`src/rtl/nibble_serial_adder.sv`:
```
// ---------------------------------------------------------------------------
// nibble_serial_adder
//
// Adds two 4*NIBBLES-bit operands plus a carry in, one nibble per clock,
// through one 4-bit full-adder stage (full_adder_4bit_st). The carry out of
// each nibble is registered and fed back as the carry in of the next nibble.
//
// Handshakes (valid/ready): a transfer happens on a rising edge where both
// valid and ready are 1. The producer holds a_i/b_i/cin_i while in_valid_i is
// high and in_ready_o is low. The result (s_o, cout_o, ovf_o) is held stable
// while out_valid_o is high and out_ready_i is low. Both ready and valid
// outputs are decodes of the state register only.
//
// Optional feature macro: NSA_OVERFLOW_EN
//   defined   -> ovf_o reports signed overflow of the full-width sum
//   undefined -> ovf_o is tied to 0 and no overflow logic exists
//
// Ports:
//   clk_i         clock, all state changes on rising edge
//   rst_i         synchronous active-high reset
//   in_valid_i    operand set valid
//   in_ready_o    block can accept operands (IDLE)
//   a_i, b_i      operands, 4*NIBBLES bits, sampled on accept
//   cin_i         initial carry in, sampled on accept
//   out_valid_o   result valid (DONE)
//   out_ready_i   consumer takes result
//   s_o           sum, meaningful while out_valid_o=1
//   cout_o        carry out of the most significant nibble
//   ovf_o         signed overflow (see macro above)
//   busy_o        high in ADD or DONE
//   dbg_state_o   current FSM state (0=IDLE, 1=ADD, 2=DONE)
// ---------------------------------------------------------------------------

// Single 4-bit full-adder stage: {c_o, s_o} = a_i + b_i + c_i.
module full_adder_4bit_st (
    input  logic [3:0] a_i,
    input  logic [3:0] b_i,
    input  logic       c_i,
    output logic [3:0] s_o,
    output logic       c_o
);
    assign {c_o, s_o} = {1'b0, a_i} + {1'b0, b_i} + {4'b0000, c_i};
endmodule

module nibble_serial_adder #(
    parameter int NIBBLES = 4
) (
    input  logic                   clk_i,
    input  logic                   rst_i,
    input  logic                   in_valid_i,
    output logic                   in_ready_o,
    input  logic [4*NIBBLES-1:0]   a_i,
    input  logic [4*NIBBLES-1:0]   b_i,
    input  logic                   cin_i,
    output logic                   out_valid_o,
    input  logic                   out_ready_i,
    output logic [4*NIBBLES-1:0]   s_o,
    output logic                   cout_o,
    output logic                   ovf_o,
    output logic                   busy_o,
    output logic [1:0]             dbg_state_o
);
    localparam int W     = 4 * NIBBLES;
    localparam int IDX_W = (NIBBLES > 1) ? $clog2(NIBBLES) : 1;

    typedef enum logic [1:0] {
        S_IDLE = 2'd0,
        S_ADD  = 2'd1,
        S_DONE = 2'd2
    } state_e;

    state_e            state_q;
    logic [W-1:0]      a_q;
    logic [W-1:0]      b_q;
    logic [W-1:0]      s_q;
    logic              carry_q;
    logic              cout_q;
    logic [IDX_W-1:0]  idx_q;
    logic [IDX_W-1:0]  idx_d;

    logic [3:0]        nib_a;
    logic [3:0]        nib_b;
    logic [3:0]        sum4;
    logic              stage_c;
    logic              last_nib;

    // Bit offset of the current nibble; idx never exceeds NIBBLES-1.
    always_comb begin
        nib_a = a_q[{idx_q, 2'b00} +: 4];
        nib_b = b_q[{idx_q, 2'b00} +: 4];
    end

    full_adder_4bit_st u_stage (
        .a_i (nib_a),
        .b_i (nib_b),
        .c_i (carry_q),
        .s_o (sum4),
        .c_o (stage_c)
    );

    assign last_nib = (idx_q == IDX_W'(NIBBLES - 1));
    assign idx_d    = idx_q + 1'b1;

`ifdef NSA_OVERFLOW_EN
    logic ovf_q;
    logic msb_carry_in;
    // Carry into bit 3 of the stage recovered from the sum bit:
    // s3 = a3 ^ b3 ^ c3  =>  c3 = a3 ^ b3 ^ s3.
    assign msb_carry_in = nib_a[3] ^ nib_b[3] ^ sum4[3];
`endif

    always_ff @(posedge clk_i) begin
        if (rst_i) begin
            state_q <= S_IDLE;
            a_q     <= '0;
            b_q     <= '0;
            s_q     <= '0;
            carry_q <= 1'b0;
            cout_q  <= 1'b0;
            idx_q   <= '0;
`ifdef NSA_OVERFLOW_EN
            ovf_q   <= 1'b0;
`endif
        end else begin
            case (state_q)
                S_IDLE: begin
                    // in_ready is 1 throughout IDLE, so in_valid alone is an accept.
                    if (in_valid_i) begin
                        a_q     <= a_i;
                        b_q     <= b_i;
                        carry_q <= cin_i;
                        idx_q   <= '0;
                        s_q     <= '0;
                        cout_q  <= 1'b0;
`ifdef NSA_OVERFLOW_EN
                        ovf_q   <= 1'b0;
`endif
                        state_q <= S_ADD;
                    end
                end
                S_ADD: begin
                    s_q[{idx_q, 2'b00} +: 4] <= sum4;
                    carry_q                  <= stage_c;
                    if (last_nib) begin
                        // idx stays at NIBBLES-1 rather than wrapping.
                        cout_q  <= stage_c;
`ifdef NSA_OVERFLOW_EN
                        ovf_q   <= msb_carry_in ^ stage_c;
`endif
                        state_q <= S_DONE;
                    end else begin
                        idx_q <= idx_d;
                    end
                end
                S_DONE: begin
                    if (out_ready_i) begin
                        state_q <= S_IDLE;
                    end
                end
                default: begin
                    state_q <= S_IDLE;
                end
            endcase
        end
    end

    assign in_ready_o  = (state_q == S_IDLE);
    assign out_valid_o = (state_q == S_DONE);
    assign busy_o      = (state_q != S_IDLE);
    assign s_o         = s_q;
    assign cout_o      = cout_q;
    assign dbg_state_o = state_q;
`ifdef NSA_OVERFLOW_EN
    assign ovf_o       = ovf_q;
`else
    assign ovf_o       = 1'b0;
`endif

endmodule

```
`config.mk`:
```
export PLATFORM = ihp-sg13g2
export DESIGN_NAME = nibble_serial_adder
export DESIGN_NICKNAME = d
export VERILOG_FILES = /design/src/rtl/nibble_serial_adder.sv
export SDC_FILE = /design/constraint.sdc
export NUM_CORES = 1
export LEC_CHECK = 0
export BUFFER_PORTS_ARGS = -buffer_cell sg13g2_buf_2
export CORE_ASPECT_RATIO = 0.5
export CORE_MARGIN = 22
export CORE_UTILIZATION = 60
export CTS_CLUSTER_DIAMETER = 200
export DETAILED_ROUTE_END_ITERATION = 16
export PLACE_DENSITY = 0.87
export SYNTH_ARGS = -nofsm -noshare
export SYNTH_HDL_FRONTEND = slang
export SYNTH_SLANG_ARGS = --single-unit
```
`constraint.sdc`:
```
create_clock -name clk_i -period 2.03 [get_ports clk_i]
set_clock_uncertainty 0.15 [all_clocks]
set_input_delay 0 -clock clk_i [delete_from_list [all_inputs] [get_ports clk_i]]
set_output_delay 0 -clock clk_i [all_outputs]
set_load 0.01 [all_outputs]
```
Word-level counts from Yosys, hierarchy flattened
Index checks and enable logic that the tools add are counted.

Register bits: 54. Bits of input ports: 37. Logic and storage cells: 45.

Add/sub/neg operators: 4. Equality and inequality tests: 7. Shift-type cells: 4. Muxes and demuxes: 15. Reductions and logical operators: 8.

Operator list (count): 16-bit case mux with 2 select lines (1); 16-bit by 5-bit variable part select with 4-bit output (2); 16-bit bitwise mux (1); 16-bit 2-to-1 mux (1); 4-bit by 6-bit variable shift with 16-bit output (first input constant) (1); 4-bit by 6-bit variable part select with 16-bit output (1); 2-bit 2-to-1 mux (5); 3-bit AND reduction (3); 2-bit != test (second input constant) (3); 4-bit negation with 6-bit output (1); 2-bit case mux with 3 select lines (1); 4-bit by 4-bit adder with 5-bit output (1); 5-bit by 1-bit adder with 5-bit output (1); 2-bit equality test (second input constant) (2); 1-bit case mux with 2 select lines (2); 2-bit case mux with 2 select lines (1); 2-bit AND reduction (2); 2-bit nonzero test (2); 1-bit 2-to-1 mux (3); 2-bit by 1-bit adder with 2-bit output (second input constant) (1); 2-bit by 1-bit equality test with 1-bit output (second input constant) (1); 2-bit zero test (1); 2-bit by 1-bit != test with 1-bit output (second input constant) (1).

Depth between registers and ports, before layout
Gate-level depths: netlist of the first run.

Depth in word-level cells: 6. Depth in mapped cells: 8. Mapped depth without buffers: 5.

Cells and area by module
A second synthesis of the first run with hierarchy kept.

Cell total of the unflattened synthesis: 303. Area, all modules: 5417.6 um^2.

By module, submodules not included: nibble_serial_adder (instances 1, cells an instance 282, area each 5174.6 um^2, sequential area each 2645.4 um^2); full_adder_4bit_st (instances 1, cells an instance 21, area each 243.1 um^2, sequential area each 0.0 um^2).

Least setup slack after synthesis of the first run
OpenSTA, ideal clock, no wires.

Path type: flip-flop to flip-flop. Start point: register idx_q[0]. End point: register s_q[7], in the netlist s_o[7]. Arrival time: 1079 ps. Data required time: 1758 ps. Path slack: 679 ps. Cell stages (with the launch flop): 8. Path buffers: 2. Clock period less this slack: 1351 ps. Cells stage by stage: dfrbpq_1 buf_16 mux4_1 o21ai_1 and3_1 buf_8 o21ai_1 nand4_1.

Word-level cells in the longest chain between the ends: 6. Elaborated cells between the ends (all ways): 9. Classes of those cells: add/sub (3); shift (4); mux (2).

Ends and longest elaborated chain: start: declaration (RTL line 78) `logic [IDX_W-1:0] idx_q;`; start signal: assignment (RTL line 152) `idx_q <= idx_d;`; 16-bit by 5-bit variable part select with 4-bit output (on tied branches) (RTL line 89, 90); 4-bit by 4-bit adder with 5-bit output (RTL line 42) `assign {c_o, s_o} = {1'b0, a_i} + {1'b0, b_i} + {4'b0000, c_i};`; 5-bit by 1-bit adder with 5-bit output (RTL line 42); 4-bit by 6-bit variable part select with 16-bit output (RTL line 142) `s_q[{idx_q, 2'b00} +: 4] <= sum4;`; 16-bit bitwise mux (*) (RTL line 142); 16-bit case mux with 2 select lines (*) (RTL line 125) `case (state_q)`; end signal: indexed assignment (RTL line 142); end: declaration (RTL line 75) `logic [W-1:0] s_q;`.

Every way passes the cells marked *; elsewhere a longest branch is shown, timed or not. A chain may end at the register's enable or synchronous reset.

Worst setup path after layout of the first run
Start point: register idx_q[1]. End point: register s_q[3], in the netlist s_o[3].

Same word-level chain as after synthesis.

==> results.json, run 1 <==
{
  "min_period_ns": 1.86,
  "hold_viol_final": 0,
  "hold_path_depth": 2,
  "finalInstanceArea_um2": 6860,
  "clock_latency_ns": 0.24,
  "drt-wirelength-per-cell_um": 25.8,
  "die_width_um": 177,
  "max_slew.worst_pin.slew_ns": 0.425,
  "area_growth_pct": 29.1,
  "grt_usage": 0.0889,
  "finalSetupViolCount": 0,
  "worstSetupPathType": "register to register",
  "clk_pin_slew_worst_paths_ns": 0.06,
  "p_sw_frac": 0.186,
  "yosysTopAreaCell": "dfrbpq_1",
  "dieArea_um2": 19600,
  "yosysUniqueCellTypes": 27,
  "tap_cells": 0,
  "ff2ff_path_depth": 6,
  "drc": 0,
  "syn_avg_cell_area_um2": 16.2,
  "dpl.cell_count": 440,
  "pre_cts_slack_ns": 0.279,
  "rr_endpoint": "s_o[3]$_SDFFE_PP0P_",
  "synth_area_um2": 5310,
  "worst_slack_ns": 0.173,
  "grt_util_metal3": 0.132,
  "power_frac_seq": 0.690,
  "critPathLaunchType": "register",
  "cts_tree": "done",
  "critPathMaxStageDelay_ns": 0.35,
  "synth_warnings": 1,
  "total_power_uw": 2190,
  "clockRootBuffer": "buf_4",
  "cts_max_level": 3,
  "path_max_fanout": 8,
  "grt_pass1_wl_mm": 19.8,
  "max_freq_mhz": 539,
  "rows": 17,
  "antenna_found_initial": 0,
  "ant_nets": 0,
  "start_util": 0.622,
  "syn_inst": 328,
  "first_global_vias": 3012,
  "crit_buf_inv": 1,
  "rsz0062_at_grt": "no",
  "firstDrtPassIters": 4,
  "r2r-start": "idx_q[1]$_SDFFE_PP0P_",
  "diodes": 0,
  "post-cts-setup-buffers": 0,
  "r2r_setup_slack_ns": 0.17,
  "combPwrFrac": 0.125,
  "metal2_usage": 0.230,
  "ys_seq_elements": 54,
  "finalNonFillerCells": 487,
  "placed_area_um2": 6130,
  "grt_start_max_net_pins": 9,
  "arrival_ns": 1.81,
  "finalCritPeriodShare": 0.915,
  "drv_fanout": 0,
  "hold_class": "register to register",
  "power.switching_uw": 407,
  "place_congestion": 0.510,
  "hold_buffers": 36,
  "cts.sinks": 54,
  "clkPwrFrac": 0.185,
  "synth_area_leaders": "dfrbpq_1, nand2_1, a21oi_1, mux4_1, nand3_1",
  "hp-start": "s_o[13]$_SDFFE_PP0P_",
  "clockBufferDepth": 2,
  "grt_busiest_layer": "Metal2",
  "ir_worst_vdd_mv": 2.30,
  "vias": 2969,
  "crit_family": "simple AND/OR/NAND/NOR gates",
  "slew_violations": 0,
  "synthDominantCellAreaShare": 0.498,
  "power_leakage_uw": 0.159,
  "max_slew_margin": 0.831,
  "power_density_nw_per_um2": 319,
  "post_cts_resized": 0,
  "drv_cap": 0,
  "io_buffers": 58,
  "core-area_um2": 8540,
  "cpMostUsedCell": "nand3_1",
  "yosysSeqAreaShare": 0.498,
  "drive_gt1_frac": 0.142,
  "cts_made_buffers": 9,
  "drt_iter0_markers": 388,
  "hold_end": "s_o[13]$_SDFFE_PP0P_",
  "setup_tns_ns": 0,
  "crit_required_ns": 1.98,
  "cp_slowest_cell": "nand3_1",
  "final_nets": 524,
  "status": "finished clean",
  "num_io_pins": 60,
  "drt_wl_total_mm": 12.6,
  "metal4_usage": 0.00631,
  "dp_hpwl_mm": 8.62,
  "vias_per_cell": 6.10,
  "die_h_um": 111,
  "path_cells": "buf_1 -> mux4_1 -> o21ai_1 -> nand3_1 -> nand4_1 -> nand3_1",
  "grt-ovfl-total": 0,
  "p_int_uw": 1780,
  "crit_path_end_kind": "register"
}
## metrics by stage
stage / util / hold WS (ns)
6_report: 0.803 / 0.146
5_1_grt: 0.803 / 0.157
4_1_cts: 0.803 / 0.145
3_5_place_dp: 0.718 / 0.0256
3_3_place_gp: 0.718 / 0.0216
2_1_floorplan: - / -0.0442
## cell families (layout without fill, tap and decap cells)
logic type      after synthesis  in the layout  share of synthesized area
compound gates               65             65                      0.112
xor+xnor                      5              5                     0.0137
buf+inv                      34            140                     0.0632
flops                        54             54                      0.498
mux                           8              8                     0.0574
other cells                   2             55                    0.00273
simple gates                160            160                      0.253
## final cells by class
cell class / count / area [um2]
sequential: 54 / 2650
multi-input combinational: 238 / 2320
fill: 303 / 1680
timing repair buffer: 121 / 1310
tie: 55 / 399
clock buffer: 9 / 131
inverter: 8 / 43.5
clock inverter: 2 / 10.9
## Yosys cell counts, drive strengths merged
cell type	n
nand2b	6
tiehi	1
nor3	2
a21oi	46
nand3	24
and2	3
buf	26
nand2	77
mux4	8
nor2	13
nand3b	5
o21ai	16
dfrbpq	54
nor2b	8
and3	1
a21o	1
xnor2	5
nor4	6
nand4	13
a22oi	2
tielo	1
inv	8
or2	2
## cells in the final DEF, fill, tap and decap left out
master         count
buf_4              9
nand4_1           13
nand3_1           24
a21oi_1           46
nor4_1             6
or2_1              2
nor2b_1            8
mux4_1             8
dfrbpq_1          54
nor3_1             2
tielo              1
buf_2             60
inv_1             10
buf_1             25
nand3b_1           5
and3_1             1
nand2_1           77
nand2b_1           6
dlygate4sd3_1     36
o21ai_1           16
a21o_1             1
and2_1             3
tiehi             54
nor2_1            13
xnor2_1            5
a22oi_1            2
## state kept, by name, summed over array words and instances (netlist names)
name         cells
a_q             16
carry_q          1
idx_q            2
dbg_state_o      2
s_o             16
cout_o           1
b_q             16
## power by group through the flow
stage	clock [uW]	combinational (uW)	sequential, uW
2_1_floorplan	0	156	1520
3_3_place_gp	0	205	1530
3_5_place_dp	0	214	1530
4_1_cts	402	257	1510
5_1_grt	433	296	1510
6_report	405	273	1510
## worst register-to-register path, stage by stage, from the launching register on
cell and delay, ns:
dfrbpq_1 0.33, buf_1 0.21, mux4_1 0.23, o21ai_1 0.23
nand3_1 0.35, nand4_1 0.13, nand3_1 0.10
## worst max-delay path by stage
| stage | startpoint | to | slack (ns) | cells after the start |
|---|---|---|---|---|
| 2_1_floorplan | idx_q[0]$_SDFFE_PP0P_ | s_o[7]$_SDFFE_PP0P_ | 0.68 | 7 |
| 3_3_place_gp | idx_q[0]$_SDFFE_PP0P_ | s_o[7]$_SDFFE_PP0P_ | 0.36 | 6 |
| 3_5_place_dp | idx_q[0]$_SDFFE_PP0P_ | s_o[11]$_SDFFE_PP0P_ | 0.28 | 6 |
| 4_1_cts | idx_q[1]$_SDFFE_PP0P_ | s_o[11]$_SDFFE_PP0P_ | 0.23 | 6 |
| 5_1_grt | idx_q[1]$_SDFFE_PP0P_ | s_o[14]$_SDFFE_PP0P_ | 0.08 | 6 |
| 6_report | idx_q[1]$_SDFFE_PP0P_ | s_o[3]$_SDFFE_PP0P_ | 0.17 | 6 |
## layer usage
layer,part of all wire,wire length (um),vias to the layer above
Metal1,-,-,1440
Metal2,0.50,6260,1345
Metal3,0.42,5250,176
Metal4,0.082,1030,8
Metal5,0.0036,45,-
Note: power is estimated with default switching activity, not from simulation.
==> inputs of run 2 (changes only) <==
--- a/config.mk
+++ b/config.mk
@@ -5,6 +5,7 @@
 export SDC_FILE = /design/constraint.sdc
 export NUM_CORES = 1
 export LEC_CHECK = 0
+export ABC_CLOCK_PERIOD_IN_PS = 2340
 export BUFFER_PORTS_ARGS = -buffer_cell sg13g2_buf_2
 export CORE_ASPECT_RATIO = 0.5
 export CORE_MARGIN = 22
==> constraint.sdc (replaced) <==
create_clock -name clk_i -period 2.34 [get_ports clk_i]
set_clock_uncertainty 0.15 [all_clocks]
set_input_delay 0 -clock clk_i [delete_from_list [all_inputs] [get_ports clk_i]]
set_output_delay 0 -clock clk_i [all_outputs]
set_load 0.01 [all_outputs]
==> run 2 against run 1 <==
- sequential power down 13%
- cell count down 0.62%
- maximum frequency decreased by 3.9%
- clock-buffer cell count did not move
- critical endpoint is now s_o[7]$_SDFFE_PP0P_
==> results.json, run 2 (synthesis gave the netlist of run 1 again) <==
{
  "vias_per_cell": 6.32,
  "grt_pass1_wl_mm": 20.3,
  "grt-ovfl-total": 0,
  "cts_tree": "done",
  "io_buffers": 58,
  "die_width_um": 177,
  "crit_path_end_kind": "register",
  "place_congestion": 0.509,
  "hold_end": "s_o[13]$_SDFFE_PP0P_",
  "dieArea_um2": 19600,
  "hold_path_depth": 2,
  "drive_gt1_frac": 0.138,
  "drv_cap": 0,
  "status": "finished clean",
  "finalSetupViolCount": 0,
  "max_freq_mhz": 517,
  "first_global_vias": 3017,
  "ir_worst_vdd_mv": 2.27,
  "drv_fanout": 0,
  "ant_nets": 0,
  "ff2ff_path_depth": 6,
  "hp-start": "s_o[13]$_SDFFE_PP0P_",
  "post_cts_resized": 0,
  "cts_made_buffers": 9,
  "max_slew_margin": 0.845,
  "arrival_ns": 1.89,
  "crit_required_ns": 2.29,
  "min_period_ns": 1.93,
  "tap_cells": 0,
  "start_util": 0.622,
  "finalCritPeriodShare": 0.826,
  "clk_pin_slew_worst_paths_ns": 0.05,
  "power_leakage_uw": 0.152,
  "power_density_nw_per_um2": 277,
  "path_max_fanout": 8,
  "hold_viol_final": 0,
  "antenna_found_initial": 0,
  "postLayoutCoreUtil": 0.800,
  "setup_tns_ns": 0,
  "hold_class": "register to register",
  "critPathLaunchType": "register",
  "post-cts-setup-buffers": 0,
  "cts_max_level": 3,
  "drt_wl_total_mm": 12.8,
  "slew_violations": 0,
  "r2r-start": "idx_q[0]$_SDFFE_PP0P_",
  "cts.sinks": 54,
  "rsz0062_at_grt": "no",
  "firstDrtPassIters": 5,
  "area_growth_pct": 28.6,
  "grt_usage": 0.0914,
  "final_nets": 521,
  "final_common_cell": "nand2_1",
  "vias": 3059,
  "dp_hpwl_mm": 8.85,
  "clockBufferDepth": 2,
  "num_io_pins": 60,
  "r2r_setup_slack_ns": 0.41,
  "clockRootBuffer": "buf_4",
  "drc": 0,
  "worstSetupPathType": "register to register",
  "hold_buffers": 36,
  "die_h_um": 111,
  "rr_endpoint": "s_o[7]$_SDFFE_PP0P_",
  "drt_iter0_markers": 404,
  "grt_start_max_net_pins": 9,
  "final_cell_mix": "nand2_1, buf_2, dfrbpq_1, tiehi, a21oi_1",
  "core-area_um2": 8540,
  "diodes": 0,
  "drt-wirelength-per-cell_um": 26.5,
  "rows": 17,
  "max_slew.worst_pin.slew_ns": 0.390,
  "clock_latency_ns": 0.24
}
==> run 2: how the worst max path moves through the flow <==
stage / startpoint / endpoint / slack, ns / cells past startpoint
3_3_place_gp: idx_q[0]$_SDFFE_PP0P_ / s_o[7]$_SDFFE_PP0P_ / 0.69 / 6
6_report: idx_q[0]$_SDFFE_PP0P_ / s_o[7]$_SDFFE_PP0P_ / 0.41 / 6
5_1_grt: idx_q[0]$_SDFFE_PP0P_ / s_o[14]$_SDFFE_PP0P_ / 0.33 / 6
2_1_floorplan: idx_q[0]$_SDFFE_PP0P_ / s_o[7]$_SDFFE_PP0P_ / 0.99 / 7
4_1_cts: idx_q[1]$_SDFFE_PP0P_ / s_o[7]$_SDFFE_PP0P_ / 0.53 / 6
3_5_place_dp: idx_q[1]$_SDFFE_PP0P_ / s_o[10]$_SDFFE_PP0P_ / 0.54 / 6
==> run 2: critical path, stage by stage (launching register included) <==
cell      delay, ns
dfrbpq_1       0.29
buf_1          0.25
mux4_1         0.25
o21ai_1        0.26
nand3_1        0.36
nand4_1        0.11
nand4_1        0.12
==> run 2: metal layers <==
metal | routed length [um] | track usage | vias to the layer above
Metal1 | - | - | 1435
Metal2 | 6370 | 0.236 | 1418
Metal3 | 5360 | 0.138 | 198
Metal4 | 1040 | 0.00421 | 8
Metal5 | 35 | 0 | -
==> run 2: per-stage QoR <==
stage	std cells	hold WS [ns]	setup slack, ns	total power [uW]	area [um2]
floorplan	381	-0.0442	0.989	1450	5700
global placement	437	0.0202	0.690	1500	6110
detailed placement	437	0.0263	0.540	1510	6110
CTS	484	0.148	0.534	1880	6840
global route	484	0.140	0.325	1950	6840
finish	484	0.144	0.407	1890	6840
==> run 2: final cells by class <==
class                      instances  area [um2]
sequential                        54        2650
clock inverter                     2        10.9
clock buffer                       9         131
fill                             339        1710
tie                               55         399
multi-input combinational        238        2320
inverter                           8        43.5
timing repair buffer             118        1290
==> run 2: power breakdown <==
part | internal, uW | switching [uW] | total, uW
Sequential | 1290 | 19.6 | 1310
Combinational | 106 | 129 | 235
Clock | 145 | 203 | 348
Total | 1540 | 352 | 1890
==> inputs of run 3 (changes only) <==
==> config.mk (replaced) <==
export PLATFORM = ihp-sg13g2
export DESIGN_NAME = nibble_serial_adder
export DESIGN_NICKNAME = d
export VERILOG_FILES = /design/src/rtl/nibble_serial_adder.sv
export SDC_FILE = /design/constraint.sdc
export NUM_CORES = 1
export LEC_CHECK = 0
export ABC_CLOCK_PERIOD_IN_PS = 1900
export BUFFER_PORTS_ARGS = -buffer_cell sg13g2_buf_2
export CORE_ASPECT_RATIO = 0.5
export CORE_MARGIN = 22
export CORE_UTILIZATION = 56
export CTS_CLUSTER_DIAMETER = 200
export DETAILED_ROUTE_END_ITERATION = 16
export PLACE_DENSITY = 0.82
export SYNTH_ARGS = -nofsm -noshare
export SYNTH_HDL_FRONTEND = slang
export SYNTH_SLANG_ARGS = --single-unit
==> constraint.sdc (replaced) <==
create_clock -name clk_i -period 1.9 [get_ports clk_i]
set_clock_uncertainty 0.15 [all_clocks]
set_input_delay 0 -clock clk_i [delete_from_list [all_inputs] [get_ports clk_i]]
set_output_delay 0 -clock clk_i [all_outputs]
set_load 0.01 [all_outputs]
==> run 3 against run 2 <==
- clock power is 21% higher
- routed wire length decreased by 11%
- power increased by 22%
- global-route usage decreased by 1.5 points
- sequential share of layout area fell by 0.41 points
- critical path type unchanged
- register-to-register slack lost 0.30 ns
==> results.json, run 3 (synthesis gave the netlist of run 1 again) <==
{
  "status": "finished clean",
  "power_density_nw_per_um2": 336,
  "grt-ovfl-total": 0,
  "arrival_ns": 1.75,
  "grt_start_max_net_pins": 9,
  "worstSetupPathType": "register to register",
  "critPathLaunchType": "register",
  "cts_max_level": 3,
  "pre_cts_slack_ns": 0.174,
  "final_nets": 526,
  "path_cells": "mux4_1 -> o21ai_1 -> nand3_1 -> nand4_1 -> nand4_1",
  "post_cts_resized": 0,
  "final_common_cell": "nand2_1",
  "area_growth_pct": 30.0,
  "max_slew.worst_pin.slew_ns": 0.444,
  "rsz0062_at_grt": "no",
  "fillCellCount": 407,
  "vias_per_cell": 5.76,
  "hold_viol_final": 0,
  "ir_worst_vdd_mv": 3.16,
  "finalCritPeriodShare": 0.945,
  "die_h_um": 113,
  "crit_required_ns": 1.85,
  "drt-wirelength-per-cell_um": 23.3,
  "cp_slowest_cell": "mux4_1",
  "cts_tree": "done",
  "clockBufferDepth": 2,
  "dp_hpwl_mm": 8.20,
  "path_max_fanout": 8,
  "core-area_um2": 9340,
  "multi_input_comb_area_um2": 2320,
  "crit_path_end_kind": "register",
  "drt_iter0_markers": 187,
  "slew_violations": 0,
  "cpMostUsedCell": "nand4_1",
  "grt_usage": 0.0762,
  "final_cell_mix": "nand2_1, buf_2, dfrbpq_1, tiehi, a21oi_1",
  "clock_latency_ns": 0.23,
  "drt_wl_total_mm": 11.4,
  "start_util": 0.569,
  "drc": 0,
  "grt_pass1_wl_mm": 18.0,
  "drive_gt1_frac": 0.137,
  "cts_made_buffers": 9,
  "hold_class": "register to register",
  "max_slew_margin": 0.823,
  "critPathMaxStageDelay_ns": 0.37,
  "antenna_found_initial": 0,
  "vias": 2818,
  "min_period_ns": 1.80,
  "place_congestion": 0.519,
  "worst_slack_ns": 0.105,
  "register_area_um2": 2650,
  "r2r_setup_slack_ns": 0.10,
  "finalSetupViolCount": 0,
  "diodes": 0,
  "die_width_um": 182,
  "crit_buf_inv": 0,
  "first_global_vias": 2863,
  "dieArea_um2": 20500,
  "tap_cells": 0,
  "clk_pin_slew_worst_paths_ns": 0.05,
  "num_io_pins": 60,
  "setup_tns_ns": 0,
  "power_leakage_uw": 0.198,
  "crit_family": "simple AND/OR/NAND/NOR gates",
  "clockRootBuffer": "buf_4",
  "rows": 18,
  "io_buffers": 58,
  "drv_fanout": 0,
  "ant_nets": 0,
  "cts.sinks": 54,
  "drv_cap": 0,
  "max_freq_mhz": 557,
  "firstDrtPassIters": 4
}
-- run 3: changes by cell type in the layout (fill, tap and decap cells not counted) --
cell	before	now
dlygate4sd3_1	36	40
buf_1	24	25
-- run 3: final cells by class --
cell class | count | share of cell area
Tie cell | 55 | 0.0578
Multi-Input combinational cell | 238 | 0.336
Clock inverter | 2 | 0.00158
Sequential cell | 54 | 0.383
Clock buffer | 9 | 0.0189
Timing Repair Buffer | 123 | 0.197
Inverter | 8 | 0.00630
-- run 3: worst reg2reg max path, stage delays in order (launching register included) --
cell and delay [ns]:
dfrbpq_1 0.36, mux4_1 0.37, o21ai_1 0.22, nand3_1 0.35, nand4_1 0.10, nand4_1 0.12
-- run 3: worst paths after layout --
kind / depth (start not counted) / start / to
min reg2reg: 2 / cout_o$_SDFFE_PP0P_ / cout_o$_SDFFE_PP0P_
min: 2 / cout_o$_SDFFE_PP0P_ / cout_o$_SDFFE_PP0P_
max: 5 / idx_q[0]$_SDFFE_PP0P_ / s_o[7]$_SDFFE_PP0P_
max reg2reg: 5 / idx_q[0]$_SDFFE_PP0P_ / s_o[7]$_SDFFE_PP0P_
-- run 3: stage by stage --
step	total power (uW)	instances	utilization	hold slack (ns)	area, um2
after floorplan	1790	381	-	-0.0442	5700
after global placement	1850	438	0.655	0.0122	6110
after detailed placement	1860	438	0.655	0.0182	6110
after CTS	2320	489	0.740	0.134	6910
after global routing	2390	489	0.740	0.140	6910
final	2320	489	0.740	0.139	6910
-- run 3: timing repair --
item	in CTS	in global routing
endpoints found under the hold margin	42	0
hold buffers	40	0
setup buffers	0	0
-- run 3: layer usage --
layer / vias to the layer above / routed length [um] / GRT usage
Metal1: 1445 / - / -
Metal3: 98 / 4710 / 0.110
Metal4: 0 / 543 / 0
Metal5: - / 0 / 0
Metal2: 1275 / 6130 / 0.209
-- run 3: power by group --
part           switching (uW)  internal [uW]
Sequential               21.7           1590
Combinational             149            136
Clock                     243            178
Total                     414           1900
